--- src/rtl/alu_pkg.sv ---
// Shared opcode encoding and default sizing for the SIMD ALU.
package alu_pkg;

   typedef enum logic [2:0] {
      OP_ADD = 3'b000,
      OP_SUB = 3'b001,
      OP_AND = 3'b010,
      OP_OR  = 3'b011,
      OP_XOR = 3'b100,
      OP_NOT = 3'b101,
      OP_SHL = 3'b110,
      OP_SHR = 3'b111
   } alu_op_e;

   localparam int DEF_WIDTH = 4;
   localparam int DEF_N_ALU = 4;

endpackage

--- src/rtl/alu_if.sv ---
// Signal bundle for the SIMD ALU: operand/opcode inputs and registered result/flag outputs.
interface alu_if #(
   parameter int WIDTH = 4,
   parameter int n_alu = 4
) (
   input logic clk
);

   logic                     rst;
   logic [n_alu*WIDTH-1:0]   a;
   logic [n_alu*WIDTH-1:0]   b;
   logic [2:0]               select;
   logic [n_alu*WIDTH-1:0]   data_out;
   logic [n_alu-1:0]         carry_out;
   logic [n_alu-1:0]         a_greater;
   logic [n_alu-1:0]         a_equal;
   logic [n_alu-1:0]         a_less;

   modport master (
      input  clk,
      output rst, a, b, select,
      input  data_out, carry_out, a_greater, a_equal, a_less
   );

   modport slave (
      input  a, b, select,
      output data_out, carry_out, a_greater, a_equal, a_less
   );

endinterface

--- src/rtl/alu_lane.sv ---
// One combinational ALU lane: result, carry/borrow and unsigned compare flags.
module alu_lane
   import alu_pkg::*;
#(
   parameter int WIDTH = DEF_WIDTH
) (
   input  logic [WIDTH-1:0] a,
   input  logic [WIDTH-1:0] b,
   input  alu_op_e          op,
   output logic [WIDTH-1:0] res,
   output logic             carry,
   output logic             gt,
   output logic             eq,
   output logic             lt
);

   logic [WIDTH:0] w_sum;
   logic [WIDTH:0] w_diff;

   // The extra MSB of the widened difference is the borrow.
   assign w_sum  = {1'b0, a} + {1'b0, b};
   assign w_diff = {1'b0, a} - {1'b0, b};

   always_comb begin
      res   = '0;
      carry = 1'b0;
      case (op)
         OP_ADD: begin
            res   = w_sum[WIDTH-1:0];
            carry = w_sum[WIDTH];
         end
         OP_SUB: begin
            res   = w_diff[WIDTH-1:0];
            carry = w_diff[WIDTH];
         end
         OP_AND: res = a & b;
         OP_OR:  res = a | b;
         OP_XOR: res = a ^ b;
         OP_NOT: res = ~a;
         OP_SHL: begin
            res   = {a[WIDTH-2:0], 1'b0};
            carry = a[WIDTH-1];
         end
         OP_SHR: begin
            res   = {1'b0, a[WIDTH-1:1]};
            carry = a[0];
         end
         default: begin
            res   = '0;
            carry = 1'b0;
         end
      endcase
   end

   assign gt = (a > b);
   assign eq = (a == b);
   assign lt = (a < b);

endmodule

--- src/rtl/alu_vectorial.sv ---
// Lane-parallel ALU: n_alu independent lanes share one opcode; all outputs registered.
module alu_vectorial
   import alu_pkg::*;
#(
   parameter int WIDTH = DEF_WIDTH,
   parameter int n_alu = DEF_N_ALU
) (
   input logic  clk,
   input logic  rst,
   alu_if.slave bus
);

   logic [n_alu*WIDTH-1:0] w_res;
   logic [n_alu-1:0]       w_carry;
   logic [n_alu-1:0]       w_gt;
   logic [n_alu-1:0]       w_eq;
   logic [n_alu-1:0]       w_lt;
   alu_op_e                w_op;

   logic [n_alu*WIDTH-1:0] r_data;
   logic [n_alu-1:0]       r_carry;
   logic [n_alu-1:0]       r_gt;
   logic [n_alu-1:0]       r_eq;
   logic [n_alu-1:0]       r_lt;

   assign w_op = alu_op_e'(bus.select);

   generate
      for (genvar gi = 0; gi < n_alu; gi++) begin : g_lane
         alu_lane #(.WIDTH(WIDTH)) u_lane (
            .a     (bus.a[gi*WIDTH +: WIDTH]),
            .b     (bus.b[gi*WIDTH +: WIDTH]),
            .op    (w_op),
            .res   (w_res[gi*WIDTH +: WIDTH]),
            .carry (w_carry[gi]),
            .gt    (w_gt[gi]),
            .eq    (w_eq[gi]),
            .lt    (w_lt[gi])
         );
      end
   endgenerate

   always_ff @(posedge clk or negedge rst) begin
      if (!rst) begin
         r_data  <= '0;
         r_carry <= '0;
         r_gt    <= '0;
         r_eq    <= '0;
         r_lt    <= '0;
      end else begin
         r_data  <= w_res;
         r_carry <= w_carry;
         r_gt    <= w_gt;
         r_eq    <= w_eq;
         r_lt    <= w_lt;
      end
   end

   assign bus.data_out  = r_data;
   assign bus.carry_out = r_carry;
   assign bus.a_greater = r_gt;
   assign bus.a_equal   = r_eq;
   assign bus.a_less    = r_lt;

endmodule

--- src/flat_wrapper.sv ---
// flat-port wrapper written by rule: the top's interface ports become plain ports
module alu_vectorial_flat import alu_pkg::*;
#(
   parameter int WIDTH = DEF_WIDTH,
   parameter int n_alu = DEF_N_ALU
)
  (clk, rst, bus_a, bus_b, bus_select, bus_data_out, bus_carry_out, bus_a_greater, bus_a_equal, bus_a_less);
  alu_if #(.WIDTH(WIDTH), .n_alu(n_alu)) bus_i (.clk(clk));
  input logic clk;
  input logic rst;
  input wire logic [$bits(bus_i.a)-1:0] bus_a;
  input wire logic [$bits(bus_i.b)-1:0] bus_b;
  input wire logic [$bits(bus_i.select)-1:0] bus_select;
  output wire logic [$bits(bus_i.data_out)-1:0] bus_data_out;
  output wire logic [$bits(bus_i.carry_out)-1:0] bus_carry_out;
  output wire logic [$bits(bus_i.a_greater)-1:0] bus_a_greater;
  output wire logic [$bits(bus_i.a_equal)-1:0] bus_a_equal;
  output wire logic [$bits(bus_i.a_less)-1:0] bus_a_less;
  assign bus_i.a = bus_a;
  assign bus_i.b = bus_b;
  assign bus_i.select = bus_select;
  assign bus_data_out = bus_i.data_out;
  assign bus_carry_out = bus_i.carry_out;
  assign bus_a_greater = bus_i.a_greater;
  assign bus_a_equal = bus_i.a_equal;
  assign bus_a_less = bus_i.a_less;
  alu_vectorial #(.WIDTH(WIDTH), .n_alu(n_alu)) u_core (.clk(clk), .rst(rst), .bus(bus_i));
endmodule
--- config.mk ---
export PLATFORM = ihp-sg13g2
export DESIGN_NAME = alu_vectorial_flat
export DESIGN_NICKNAME = d
export VERILOG_FILES = /design/src/rtl/alu_pkg.sv /design/src/rtl/alu_if.sv /design/src/rtl/alu_lane.sv /design/src/rtl/alu_vectorial.sv /design/src/flat_wrapper.sv
export SDC_FILE = /design/constraint.sdc
export NUM_CORES = 1
export LEC_CHECK = 0
export BUFFER_PORTS_ARGS = -buffer_cell sg13g2_buf_4
export CAP_MARGIN = 15
export CORE_AREA = 18 18 119 122
export CTS_CLUSTER_DIAMETER = 120
export DETAILED_ROUTE_END_ITERATION = 10
export DIE_AREA = 0 0 137 140
export PLACE_DENSITY = 0.81
export SYNTH_ARGS = -nofsm -noshare
export SYNTH_HDL_FRONTEND = slang
export SYNTH_SLANG_ARGS = --single-unit
--- constraint.sdc ---
create_clock -name clk -period 1.2 [get_ports clk]
set_input_delay 0.12 -clock clk [delete_from_list [all_inputs] [get_ports clk]]
set_output_delay 0.12 -clock clk [all_outputs]
set_load 0.05 [all_outputs]
**Word level (Yosys, flattened, before mapping)**

Cells that the tools add are included.

- Register bits: 32
- Output and inout port bits: 32

- Add/subtract/negate cells: 8
- Order comparisons: 8
- Eq/ne operators: 11
- Muxes and demuxes: 8
- Bitwise operators: 16
- Reduce and logical (&&, ||, !) cells: 1

Operator list:

| cell | number |
|---|---|
| 4-bit one-hot mux with 8 select lines | 4 |
| 4-bit by 4-bit adder with 5-bit output | 4 |
| 4-bit by 4-bit subtractor with 5-bit output | 4 |
| 4-bit AND | 4 |
| 4-bit == test | 4 |
| 4-bit greater-than comparator | 4 |
| 4-bit less-than comparator | 4 |
| 4-bit NOT | 4 |
| 4-bit OR | 4 |
| 1-bit one-hot mux with 4 select lines | 4 |
| 4-bit XOR | 4 |
| 3-bit == test, second input constant | 4 |
| 3-bit by 2-bit == test with 1-bit output, second input constant | 2 |
| 3-bit by 1-bit == test with 1-bit output, second input constant | 1 |
| 3-bit zero test | 1 |

**Depth between registers and ports, before layout**

Gate-level depths: netlist (run 1).

- Depth in word-level cells: 2
- Gate-level depth with buffers: 8
- Gate-level depth less buffers: 5

**Hierarchy**

From an unflattened synthesis (run 1), not the netlist that was laid out.

- Cell total of the unflattened synthesis: 528
- Area, all modules: 6458.8 sq um

By module, submodules not included:

| module | instances | cells an instance | area each (sq um) | sequential area each (sq um) |
|---|---|---|---|---|
| alu_lane | 4 | 124 | 1222.8 | 0.0 |
| alu_vectorial | 1 | 32 | 1567.6 | 1567.6 |

**Worst setup path after synthesis (run 1)**

No wires, ideal clock.

- Path kind: in2reg
- Start: input bus_a[8]
- End: register u_core.r_carry[2] (netlist: u_core.bus.carry_out[2])
- Arrival: 0.931 ns
- Slack: 0.152 ns
- Stages: 7
- Path through: buf_16 > nand2b_1 > buf_4 > a221oi_1 > nor3_2 > a221oi_1 > a21o_1

- Cells in the longest elaborated chain, start to end: 2
- Elaborated cells between the ends (all ways): 3
- Those cells by class: add/sub (2); mux (1)

Ends and longest elaborated chain:

| what | RTL line | RTL |
|---|---|---|
| from (decl) | flat_wrapper.sv:11 | `input wire logic [$bits(bus_i.a)-1:0] bus_a;` |
| 4-bit by 4-bit subtractor with 5-bit output / 4-bit by 4-bit adder with 5-bit output (equally long branches) | alu_lane.sv:22, alu_lane.sv:21 |  |
| 1-bit one-hot mux with 4 select lines (*) | alu_lane.sv:27 | `case (op)` |
| net u_core.g_lane[2].u_lane.carry | alu_lane.sv:11 | `output logic carry,` |
| to (signal assigned) | alu_vectorial.sv:52 | `r_carry <= w_carry;` |
| to (decl) | alu_vectorial.sv:21 | `logic [n_alu-1:0] r_carry;` |

Mark *: on every way through the listed nets, which the timed path passes. The rest lies on a longest branch.

**Worst setup path after layout (run 1)**

- Start: input bus_b[8]
- End: register u_core.r_carry[2] (netlist: u_core.bus.carry_out[2])

- Cells in the longest elaborated chain, start to end: 2
- Elaborated cells between the ends (all ways): 3
- Those cells by class: add/sub (2); mux (1)

Ends and longest elaborated chain:

| what | RTL line | RTL |
|---|---|---|
| from (decl) | flat_wrapper.sv:12 | `input wire logic [$bits(bus_i.b)-1:0] bus_b;` |
| 4-bit by 4-bit subtractor with 5-bit output / 4-bit by 4-bit adder with 5-bit output (equally long branches) | alu_lane.sv:22, alu_lane.sv:21 |  |
| 1-bit one-hot mux with 4 select lines (*) | alu_lane.sv:27 |  |
| net u_core.g_lane[2].u_lane.carry | alu_lane.sv:11 |  |

Marks and branches as above.

==> impl_metrics.csv, run 1 <==
group,metric,value,unit
finish,num-fill-cells,537,
global_route,grt_max_degree,9,
worst_setup_path,critical_path_class,"primary input to flop",
placement,dp_slack,0.0917,ns
cts,htree_num_levels,3,
synthesis,synth-main-ff-cell,"dfrbpq_1",
timing,hold_ws,0.114,ns
cts,cts_buffers,9,
detailed_routing,wl_per_cell,23.5,um
floorplanning,rows,27,
timing,drv_slew,0,
timing,finalSetupTns,0,ns
finish,antennaDiodeCount,0,
finish,synthToLayoutAreaGrowth,18.1,%
power,finalPower,3.11,mW
synthesis,synth_cell_types,30,
cts,cts-resized-gates,0,
detailed_routing,drtIter0Drc,262,
worst_setup_path,crit_arrival,1.02,ns
synthesis,synth_cells,460,
placement,finalWeightedCongestion,0.503,
cts,cts_hold_buffers,0,
detailed_routing,routed_via_density,6.46,
timing,setup_viol,0,
placement,dp.cells,535,
floorplanning,core_area,10200,um2
power,powerDensity,459,nW/um2
finish,nets,583,
finish,drive_gt1_frac,0.151,
timing,rsz0062_at_grt,"false",
floorplanning,die_area,19200,um2
status,status,"finished clean",
worst_setup_path,crit_path_cell_trace,"buf_4 > nand2b_1 > buf_1 > nor3_1 > nor3_2 > a221oi_1 > a21o_1",
placement,place_hpwl,10300,um
global_route,grt_pass1_vias,3418,
finish,final_util,0.662,
detailed_routing,route.detailed.drc,0,
timing,fin_crit_sh,0.760,
detailed_routing,ant_nets,0,
cts,cts_buffer_depth,2,
cts,clkTransAtPathRegs,0.04,ns
cts,clockRootBuffer,"buf_4",
global_route,grt_pass1_wl,20700,um
synthesis,synth_top_area_frac,0.273,
worst_setup_path,cpPeakStageDelay,0.22,ns
finish,design_area,6780,um2
worst_setup_path,endpoint_kind,"flop",
floorplanning,fp.dieW,137,um
worst_setup_path,required,1.30,ns
timing,post-route-min-period,0.912,ns
synthesis,yosys-top-cells-area,"dfrbpq_1 27%, o21ai_1 8.4%, a21oi_1 4.9%, a221oi_1 4.8%, mux2_1 4.7%",
cts,cts_setup_buffers,0,
synthesis,yosys.area.top_type,"dfrbpq_1",
synthesis,netlist_area,5740,um2
hold_path,hold_path_class,"primary input to async pin",
synthesis,seq_area_frac_synth,0.273,
floorplanning,io_pins,69,
worst_setup_path,cp.buffers_inverters,2,
timing,tightestPinTransition,0.317,ns
synthesis,synth.avg_cell_area,12.5,um2
detailed_routing,via_count,3515,
timing,setup_ws,0.288,ns
worst_setup_path,cpLargestDelayFamily,"compound AO/OA/AOI/OAI gates",
power,leakage,260,nW
placement,io_buffers,68,
cts,cts_sinks,32,
floorplanning,die_h,140,um
global_route,grt.overflow.total,0,
timing,max_slew_margin,0.874,
worst_setup_path,slowest_stage,"a221oi_1",
synthesis,synth_seq_cells,32,
floorplanning,start_util,0.561,
synthesis,yosysWarnings,1,
run,drv_cap,0,
detailed_routing,totalWireLength,12800,um
timing,hold_violations,0,
detailed_routing,drt-pass1-iter-count,4,
timing,clock.fmax,1100,MHz
global_route,grtUsageTotal,0.0917,
finish,instances_no_fill,544,
global_route,antenna_found_initial,0,
worst_setup_path,critPathLaunchType,"primary input",
placement,placed_area,6650,um2
power,ir_worst_vdd,0.00542,V
floorplanning,taps,0,
timing,drv_fanout,0,
worst_setup_path,cp_max_fo,7,
synthesis,synthesis.nets,497,
cts,cts_tree,"done",
==> how the worst max path moves through the flow <==
stage	from	end	slack [ns]	depth (start not counted)
finish	bus_b[8]	u_core.bus.carry_out[2]$_DFF_PN0_	0.29	7
global route	bus_b[8]	u_core.bus.carry_out[2]$_DFF_PN0_	0.20	7
CTS	bus_a[8]	u_core.bus.carry_out[2]$_DFF_PN0_	0.32	7
detailed placement	bus_b[8]	u_core.bus.carry_out[2]$_DFF_PN0_	0.09	7
global placement	bus_a[12]	u_core.bus.carry_out[3]$_DFF_PN0_	0.13	6
floorplan	bus_a[8]	u_core.bus.carry_out[2]$_DFF_PN0_	0.15	7
==> flip-flops by register name, summed over array words and instances (netlist names) <==
| register | cells |
|---|---|
| u_core.bus.carry_out | 4 |
| u_core.bus.a_equal | 4 |
| u_core.bus.data_out | 16 |
| u_core.bus.a_less | 4 |
| u_core.bus.a_greater | 4 |
==> where the power goes <==
part | switching [mW] | internal, mW | total, mW
combinational | 0.589 | 0.403 | 0.992
clock | 0.256 | 0.274 | 0.530
sequential | 0.0211 | 1.57 | 1.59
==> metal layers <==
layer	routed length (um)	up-vias	part of all wire	global-route usage
Metal1	-	1785	-	-
Metal3	5400	150	0.42	0.135
Metal2	6700	1576	0.52	0.248
Metal5	38	-	0.0030	0
Metal4	665	4	0.052	0
==> area by class of cell <==
type	count	area [um2]	area share
Inverter	23	125	0.0185
Timing Repair Buffer	128	1430	0.211
Clock buffer	9	131	0.0193
Sequential cell	32	1570	0.231
Multi-Input combinational cell	352	3530	0.520
==> layout by cell type (no fill, tap or decap), drive strengths merged <==
| cell type | instances |
|---|---|
| a21o | 8 |
| a21oi | 31 |
| a221oi | 19 |
| a22oi | 21 |
| and2 | 13 |
| and3 | 2 |
| and4 | 1 |
| buf | 137 |
| dfrbpq | 32 |
| inv | 23 |
| mux2 | 15 |
| nand2 | 29 |
| nand2b | 22 |
| nand3 | 17 |
| nand3b | 4 |
| nand4 | 2 |
| nor2 | 37 |
| nor2b | 21 |
| nor3 | 20 |
| nor4 | 4 |
| o21ai | 53 |
| or2 | 12 |
| or3 | 6 |
| xnor2 | 7 |
| xor2 | 8 |
==> kinds of logic (layout without fill, tap and decap cells) <==
logic type / after synthesis / after routing / share of synthesized area
compound gates: 132 / 132 / 0.238
xor+xnor: 15 / 15 / 0.0379
buf+inv: 76 / 160 / 0.112
flops: 32 / 32 / 0.273
mux: 15 / 15 / 0.0474
simple gates: 190 / 190 / 0.291
==> synth_stat cells, drive strengths merged, types with 4 or more instances <==
master,instances
a21o,8
a21oi,31
a221oi,19
a22oi,21
and2,13
buf,53
dfrbpq,32
inv,23
mux2,15
nand2,29
nand2b,22
nand3,17
nand3b,4
nor2,37
nor2b,21
nor3,20
nor4,4
o21ai,53
or2,12
or3,6
xnor2,7
xor2,8
No activity file was read; power rests on OpenSTA's default activity.
==> inputs of run 2 (changes only) <==
--- a/config.mk
+++ b/config.mk
@@ -5,13 +5,14 @@
 export SDC_FILE = /design/constraint.sdc
 export NUM_CORES = 1
 export LEC_CHECK = 0
+export ABC_AREA = 1
 export BUFFER_PORTS_ARGS = -buffer_cell sg13g2_buf_4
 export CAP_MARGIN = 15
-export CORE_AREA = 18 18 119 122
+export CORE_AREA = 18 18 116 119
 export CTS_CLUSTER_DIAMETER = 120
 export DETAILED_ROUTE_END_ITERATION = 10
-export DIE_AREA = 0 0 137 140
-export PLACE_DENSITY = 0.81
+export DIE_AREA = 0 0 134 137
+export PLACE_DENSITY = 0.76
 export SYNTH_ARGS = -nofsm -noshare
 export SYNTH_HDL_FRONTEND = slang
 export SYNTH_SLANG_ARGS = --single-unit
==> constraint.sdc (replaced) <==
create_clock -name clk -period 0.8 [get_ports clk]
set_input_delay 0.08 -clock clk [delete_from_list [all_inputs] [get_ports clk]]
set_output_delay 0.08 -clock clk [all_outputs]
set_load 0.05 [all_outputs]
==> run 2 against run 1 <==
Net effect:
- synthesized cell count is 15% lower
- synthesized area down 19%
- total power rose by 48%
- highest routed layer is now Metal4
- cell count rose by 9.9%
- first-iteration DRC count grew 38%
- via count is 6.3% lower
==> impl_metrics.csv, run 2 <==
group,metric,value,unit
status,status,"finished clean",
hold_path,hold_path_class,"primary input to async pin",
detailed_routing,wl_per_cell,20.3,um
worst_setup_path,crit_arrival,0.85,ns
timing,drv_fanout,0,
global_route,grt.overflow.total,0,
placement,io_buffers,68,
cts,cts-resized-gates,0,
worst_setup_path,cp_max_fo,4,
timing,drv_slew,0,
finish,num-fill-cells,478,
floorplanning,die_h,137,um
synthesis,synthesis.nets,426,
global_route,grt_pass1_vias,3238,
synthesis,yosys-top-cells-area,"dfrbpq_1 34%, nand2_1 15%, nand3_1 7.3%, inv_1 6.2%, nor2_1 5.3%",
power,power_frac_seq,0.520,
cts,cts_buffer_depth,2,
timing,fin_crit_sh,0.929,
power,power_frac_clock,0.171,
cts,cts_setup_buffers,0,
finish,nets,637,
power,p_int,3.36,mW
cts,cts_tree,"done",
detailed_routing,route.detailed.drc,0,
floorplanning,start_util,0.483,
timing,tightestPinTransition,0.241,ns
cts,htree_num_levels,3,
finish,synthToLayoutAreaGrowth,47.1,%
cts,clkTransAtPathRegs,0.04,ns
synthesis,yosys.area.top_type,"dfrbpq_1",
global_route,grt_max_degree,9,
timing,max_slew_margin,0.904,
floorplanning,rows,26,
run,drv_cap,0,
floorplanning,fp.dieW,134,um
worst_setup_path,required,0.91,ns
detailed_routing,via_count,3293,
power,powerDensity,677,nW/um2
detailed_routing,ant_nets,0,
floorplanning,io_pins,69,
timing,post-route-min-period,0.743,ns
synthesis,synth-main-ff-cell,"dfrbpq_1",
timing,hold_violations,0,
finish,design_area,6800,um2
power,switching_power,1.24,mW
global_route,grtUsageTotal,0.0945,
detailed_routing,dr_wl_metal3,4910,um
worst_setup_path,critical_path_class,"primary input to flop",
global_route,grt_pass1_wl,19800,um
floorplanning,taps,0,
placement,placed_area,6670,um2
floorplanning,die_area,18400,um2
power,leakage,222,nW
synthesis,yosys-top-cells-count,"95 x nand2_1, 53 x inv_1, 37 x nand3_1",
placement,place_hpwl,10400,um
detailed_routing,wl_metal4,762,um
timing,rsz0062_at_grt,"false",
power,swShare,0.269,
detailed_routing,routed_via_density,5.51,
finish,antennaDiodeCount,0,
finish,final_common_cell,"buf_1",
synthesis,synth_cells,389,
worst_setup_path,endpoint_kind,"flop",
synthesis,synth_seq_cells,32,
synthesis,synth_top_area_frac,0.339,
power,pwr-share-comb,0.309,
floorplanning,core_area,9580,um2
synthesis,seq_area_frac_synth,0.339,
detailed_routing,drtIter0Drc,362,
synthesis,synth_most_common_cell,"nand2_1",
placement,finalWeightedCongestion,0.498,
synthesis,synth.avg_cell_area,11.9,um2
finish,drive_gt1_frac,0.202,
power,ir_worst_vdd,0.0104,V
detailed_routing,totalWireLength,12200,um
cts,cts_sinks,32,
cts,cts_buffers,9,
synthesis,yosysWarnings,1,
timing,clock.fmax,1350,MHz
finish,layout_common_cells,"112 x buf_1, 95 x nand2_1, 83 x buf_4",
worst_setup_path,critPathLaunchType,"primary input",
synthesis,netlist_area,4630,um2
global_route,antenna_found_initial,0,
finish,largest_reg_flops,16,
cts,cts_hold_buffers,0,
detailed_routing,wl_metal2,6490,um
cts,clockRootBuffer,"buf_4",
synthesis,synth_cell_types,26,
timing,hold_ws,0.0786,ns
detailed_routing,drt-pass1-iter-count,4,
timing,setup_viol,0,
timing,finalSetupTns,0,ns
run 2: power by group through the flow:
stage | Combinational [mW] | Clock [mW] | Sequential (mW)
2_1_floorplan | 0.443 | 0 | 2.71
5_1_grt | 1.54 | 0.878 | 2.40
3_3_place_gp | 1.39 | 0 | 2.42
4_1_cts | 1.42 | 0.806 | 2.40
6_report | 1.42 | 0.788 | 2.39
3_5_place_dp | 1.42 | 0 | 2.42
run 2: layer usage:
layer / global-route usage / share of wire / vias up
Metal5: 0 / 0 / -
Metal4: 0.00150 / 0.063 / 0
Metal3: 0.135 / 0.40 / 122
Metal2: 0.254 / 0.53 / 1441
Metal1: - / - / 1730
run 2: stage by stage:
step / worst slack, ns / power [mW] / std cells / utilization
6_report: 0.0568 / 4.60 / 598 / 0.710
5_1_grt: 0.00218 / 4.82 / 598 / 0.710
4_1_cts: 0.0764 / 4.63 / 598 / 0.710
3_5_place_dp: -0.159 / 3.84 / 589 / 0.697
3_3_place_gp: -0.115 / 3.80 / 589 / 0.697
2_1_floorplan: 0.0184 / 3.15 / 389 / -
run 2: worst paths after layout:
path                                from                                 to  slack, ns  cells past startpoint
min in group clk                bus_a[6]   u_core.bus.data_out[5]$_DFF_PN0_       0.10                      3
hold / removal                       rst  u_core.bus.data_out[12]$_DFF_PN0_       0.08                      1
setup / recovery           bus_select[1]   u_core.bus.data_out[3]$_DFF_PN0_       0.06                      9
max in group asynchronous            rst  u_core.bus.a_greater[2]$_DFF_PN0_       0.43                      2
run 2: critical path: stages:
cell and delay, ns:
buf_4 0.06, inv_1 0.07, buf_4 0.11, nor3_2 0.05
buf_1 0.12, nand2b_1 0.07, nand4_1 0.15, nor2_1 0.09
nand2_1 0.05
run 2: cell type report:
| cell class | instances | area (um2) | share of cell area |
|---|---|---|---|
| Sequential cell | 32 | 1570 | 0.230 |
| Inverter | 55 | 303 | 0.0445 |
| Timing Repair Buffer | 207 | 2120 | 0.312 |
| Clock buffer | 9 | 131 | 0.0192 |
| Multi-Input combinational cell | 295 | 2680 | 0.394 |
run 2: cells by family after synthesis:
group / synth area share
compound gates: 0.119
flops: 0.339
simple gates: 0.417
buf+inv: 0.0816
xor+xnor: 0.0439
==> inputs of run 3 (changes only) <==
--- a/config.mk
+++ b/config.mk
@@ -5,14 +5,13 @@
 export SDC_FILE = /design/constraint.sdc
 export NUM_CORES = 1
 export LEC_CHECK = 0
-export ABC_AREA = 1
 export BUFFER_PORTS_ARGS = -buffer_cell sg13g2_buf_4
 export CAP_MARGIN = 15
-export CORE_AREA = 18 18 116 119
+export CORE_AREA = 18 18 125 128
 export CTS_CLUSTER_DIAMETER = 120
 export DETAILED_ROUTE_END_ITERATION = 10
-export DIE_AREA = 0 0 134 137
-export PLACE_DENSITY = 0.76
+export DIE_AREA = 0 0 143 146
+export PLACE_DENSITY = 0.77
 export SYNTH_ARGS = -nofsm -noshare
 export SYNTH_HDL_FRONTEND = slang
 export SYNTH_SLANG_ARGS = --single-unit
==> run 3 against run 2 <==
Net effect:
- critical endpoint is now u_core.bus.a_greater[2]$_DFF_PN0_
- cell area increased by 15%
- sequential power hardly changed
- cell count up 8.2%
- combinational power up 20%
- worst setup slack worse by 0.057 ns
- via count rose by 17%
- non-clock buffer count is 24 higher
- critical path depth down 2
- global-route usage shrank 0.11 points
- flip-flop and latch count did not move
- the run now ends with negative setup slack unresolved
- sequential share of layout area decreased by 3.1 points
- largest cell class unchanged
- total power is 6.1% higher
==> impl_metrics.csv, run 3 (same netlist as run 1, synthesis figures left out) <==
group,metric,value,unit
status,status,"complete, but fails checks",
status,violations,"negative setup slack",
worst_setup_path,critPathLaunchType,"primary input",
cts,cts_buffers,9,
timing,post-route-min-period,0.800,ns
worst_setup_path,required,0.90,ns
timing,clock.fmax,1250,MHz
cts,cts_sinks,32,
placement,place_hpwl,11500,um
floorplanning,taps,0,
worst_setup_path,crit_arrival,0.90,ns
finish,nets,686,
timing,rsz0062_at_grt,"true",
floorplanning,die_area,20900,um2
detailed_routing,ant_nets,0,
global_route,grt_max_degree,9,
power,leakage,268,nW
detailed_routing,totalWireLength,14100,um
timing,setup_ws,-0.000195,ns
timing,max_slew_margin,0.901,
cts,clockRootBuffer,"buf_4",
finish,largest_reg_flops,16,
cts,cts_buffer_depth,2,
worst_setup_path,endpoint_kind,"flop",
timing,fin_crit_sh,1.00,
power,powerDensity,623,nW/um2
power,finalPower,4.89,mW
floorplanning,start_util,0.509,
floorplanning,die_h,146,um
timing,finalSetupTns,-0.000195,ns
detailed_routing,routed_via_density,5.96,
floorplanning,fp.dieW,143,um
detailed_routing,dr_wl_metal3,5490,um
timing,drv_fanout,0,
detailed_routing,drtIter0Drc,395,
floorplanning,core_area,11300,um2
detailed_routing,drt-pass1-iter-count,5,
timing,hold_ws,0.0543,ns
placement,finalWeightedCongestion,0.479,
timing,tightestPinTransition,0.247,ns
finish,synthToLayoutAreaGrowth,36.6,%
floorplanning,rows,28,
detailed_routing,route.detailed.drc,0,
global_route,grtUsageTotal,0.0934,
power,ir_worst_vdd,0.0183,V
finish,multi_input_area,3620,um2
finish,layout_common_cells,"119 x buf_1, 78 x buf_4, 53 x o21ai_1",
worst_setup_path,cp_max_fo,5,
floorplanning,io_pins,69,
finish,final_common_cell,"buf_1",
global_route,antenna_found_initial,0,
finish,ff_latch_area,1570,um2
timing,drv_slew,0,
detailed_routing,wl_metal2,7750,um
finish,instances_no_fill,647,
detailed_routing,via_count,3854,
run,drv_cap,0,
cts,cts_tree,"done",
placement,io_buffers,68,
finish,num-fill-cells,592,
cts,clkTransAtPathRegs,0.04,ns
global_route,grt.overflow.total,0,
cts,htree_num_levels,3,
placement,dp.cells,634,
global_route,grt_pass1_vias,3696,
timing,setup_viol,1,
finish,drive_gt1_frac,0.223,
worst_setup_path,critical_path_class,"primary input to flop",
detailed_routing,wl_per_cell,21.8,um
detailed_routing,wl_metal4,843,um
hold_path,hold_path_class,"primary input to async pin",
timing,hold_violations,0,
cts,cts_hold_buffers,0,
global_route,grt_pass1_wl,22600,um
finish,antennaDiodeCount,0,
run 3: changes by cell type in the layout (fill, tap and decap cells not counted), sizes merged, moves of 10 or more:
cell,change
nand3,-20
nor3,+12
o21ai,+38
a21oi,+17
nand2,-74
nand2b,+10
or2,+12
buf,+24
a221oi,+15
nor2b,+15
mux2,+15
inv,-32
run 3: path summary, 6_finish.rpt:
path / slack, ns / depth (start not counted) / end / start
worst max-delay path: -0.0002 / 7 / u_core.bus.a_greater[2]$_DFF_PN0_ / bus_a[8]
max in group asynchronous: 0.45 / 2 / u_core.bus.a_equal[0]$_DFF_PN0_ / rst
worst min-delay path: 0.05 / 1 / u_core.bus.data_out[9]$_DFF_PN0_ / rst
min in group clk: 0.13 / 4 / u_core.bus.a_equal[2]$_DFF_PN0_ / bus_b[9]
run 3: power by group:
group	switching, mW	internal [mW]
combinational	0.941	0.755
clock	0.389	0.411
sequential	0.0338	2.36
run 3: through the flow:
stage,cell area [um2],setup WS (ns),utilization
after floorplan,6220,-0.167,-
after global placement,7630,-0.181,0.676
after detailed placement,7630,-0.213,0.676
after CTS,7760,0.0257,0.688
after global routing,7850,-0.0451,0.696
final,7850,-0.000195,0.696
run 3: what timing repair did:
action / 4_1_cts / 5_1_grt
resized for setup: 0 / 6
endpoints found under the setup margin: 0 / 8
hold endpoints to repair: 0 / 0
setup buffers: 0 / 4
run 3: final cells by class:
type,count,area share
Multi-Input combinational cell,352,0.462
Timing Repair Buffer,231,0.305
Sequential cell,32,0.200
Inverter,23,0.0169
Clock buffer,9,0.0167
run 3: metal layers:
metal | GRT usage | share of wire | vias to the layer above
Metal1 | - | - | 1993
Metal2 | 0.254 | 0.55 | 1704
Metal3 | 0.129 | 0.39 | 153
Metal4 | 0.00368 | 0.060 | 4
Metal5 | 0 | 0.0027 | -
run 3: critical path: stages:
cell and delay (ns):
buf_16 0.06, nand2b_2 0.11, a221oi_1 0.22, nor3_2 0.09, a221oi_1 0.19, buf_1 0.12, nor2_1 0.03
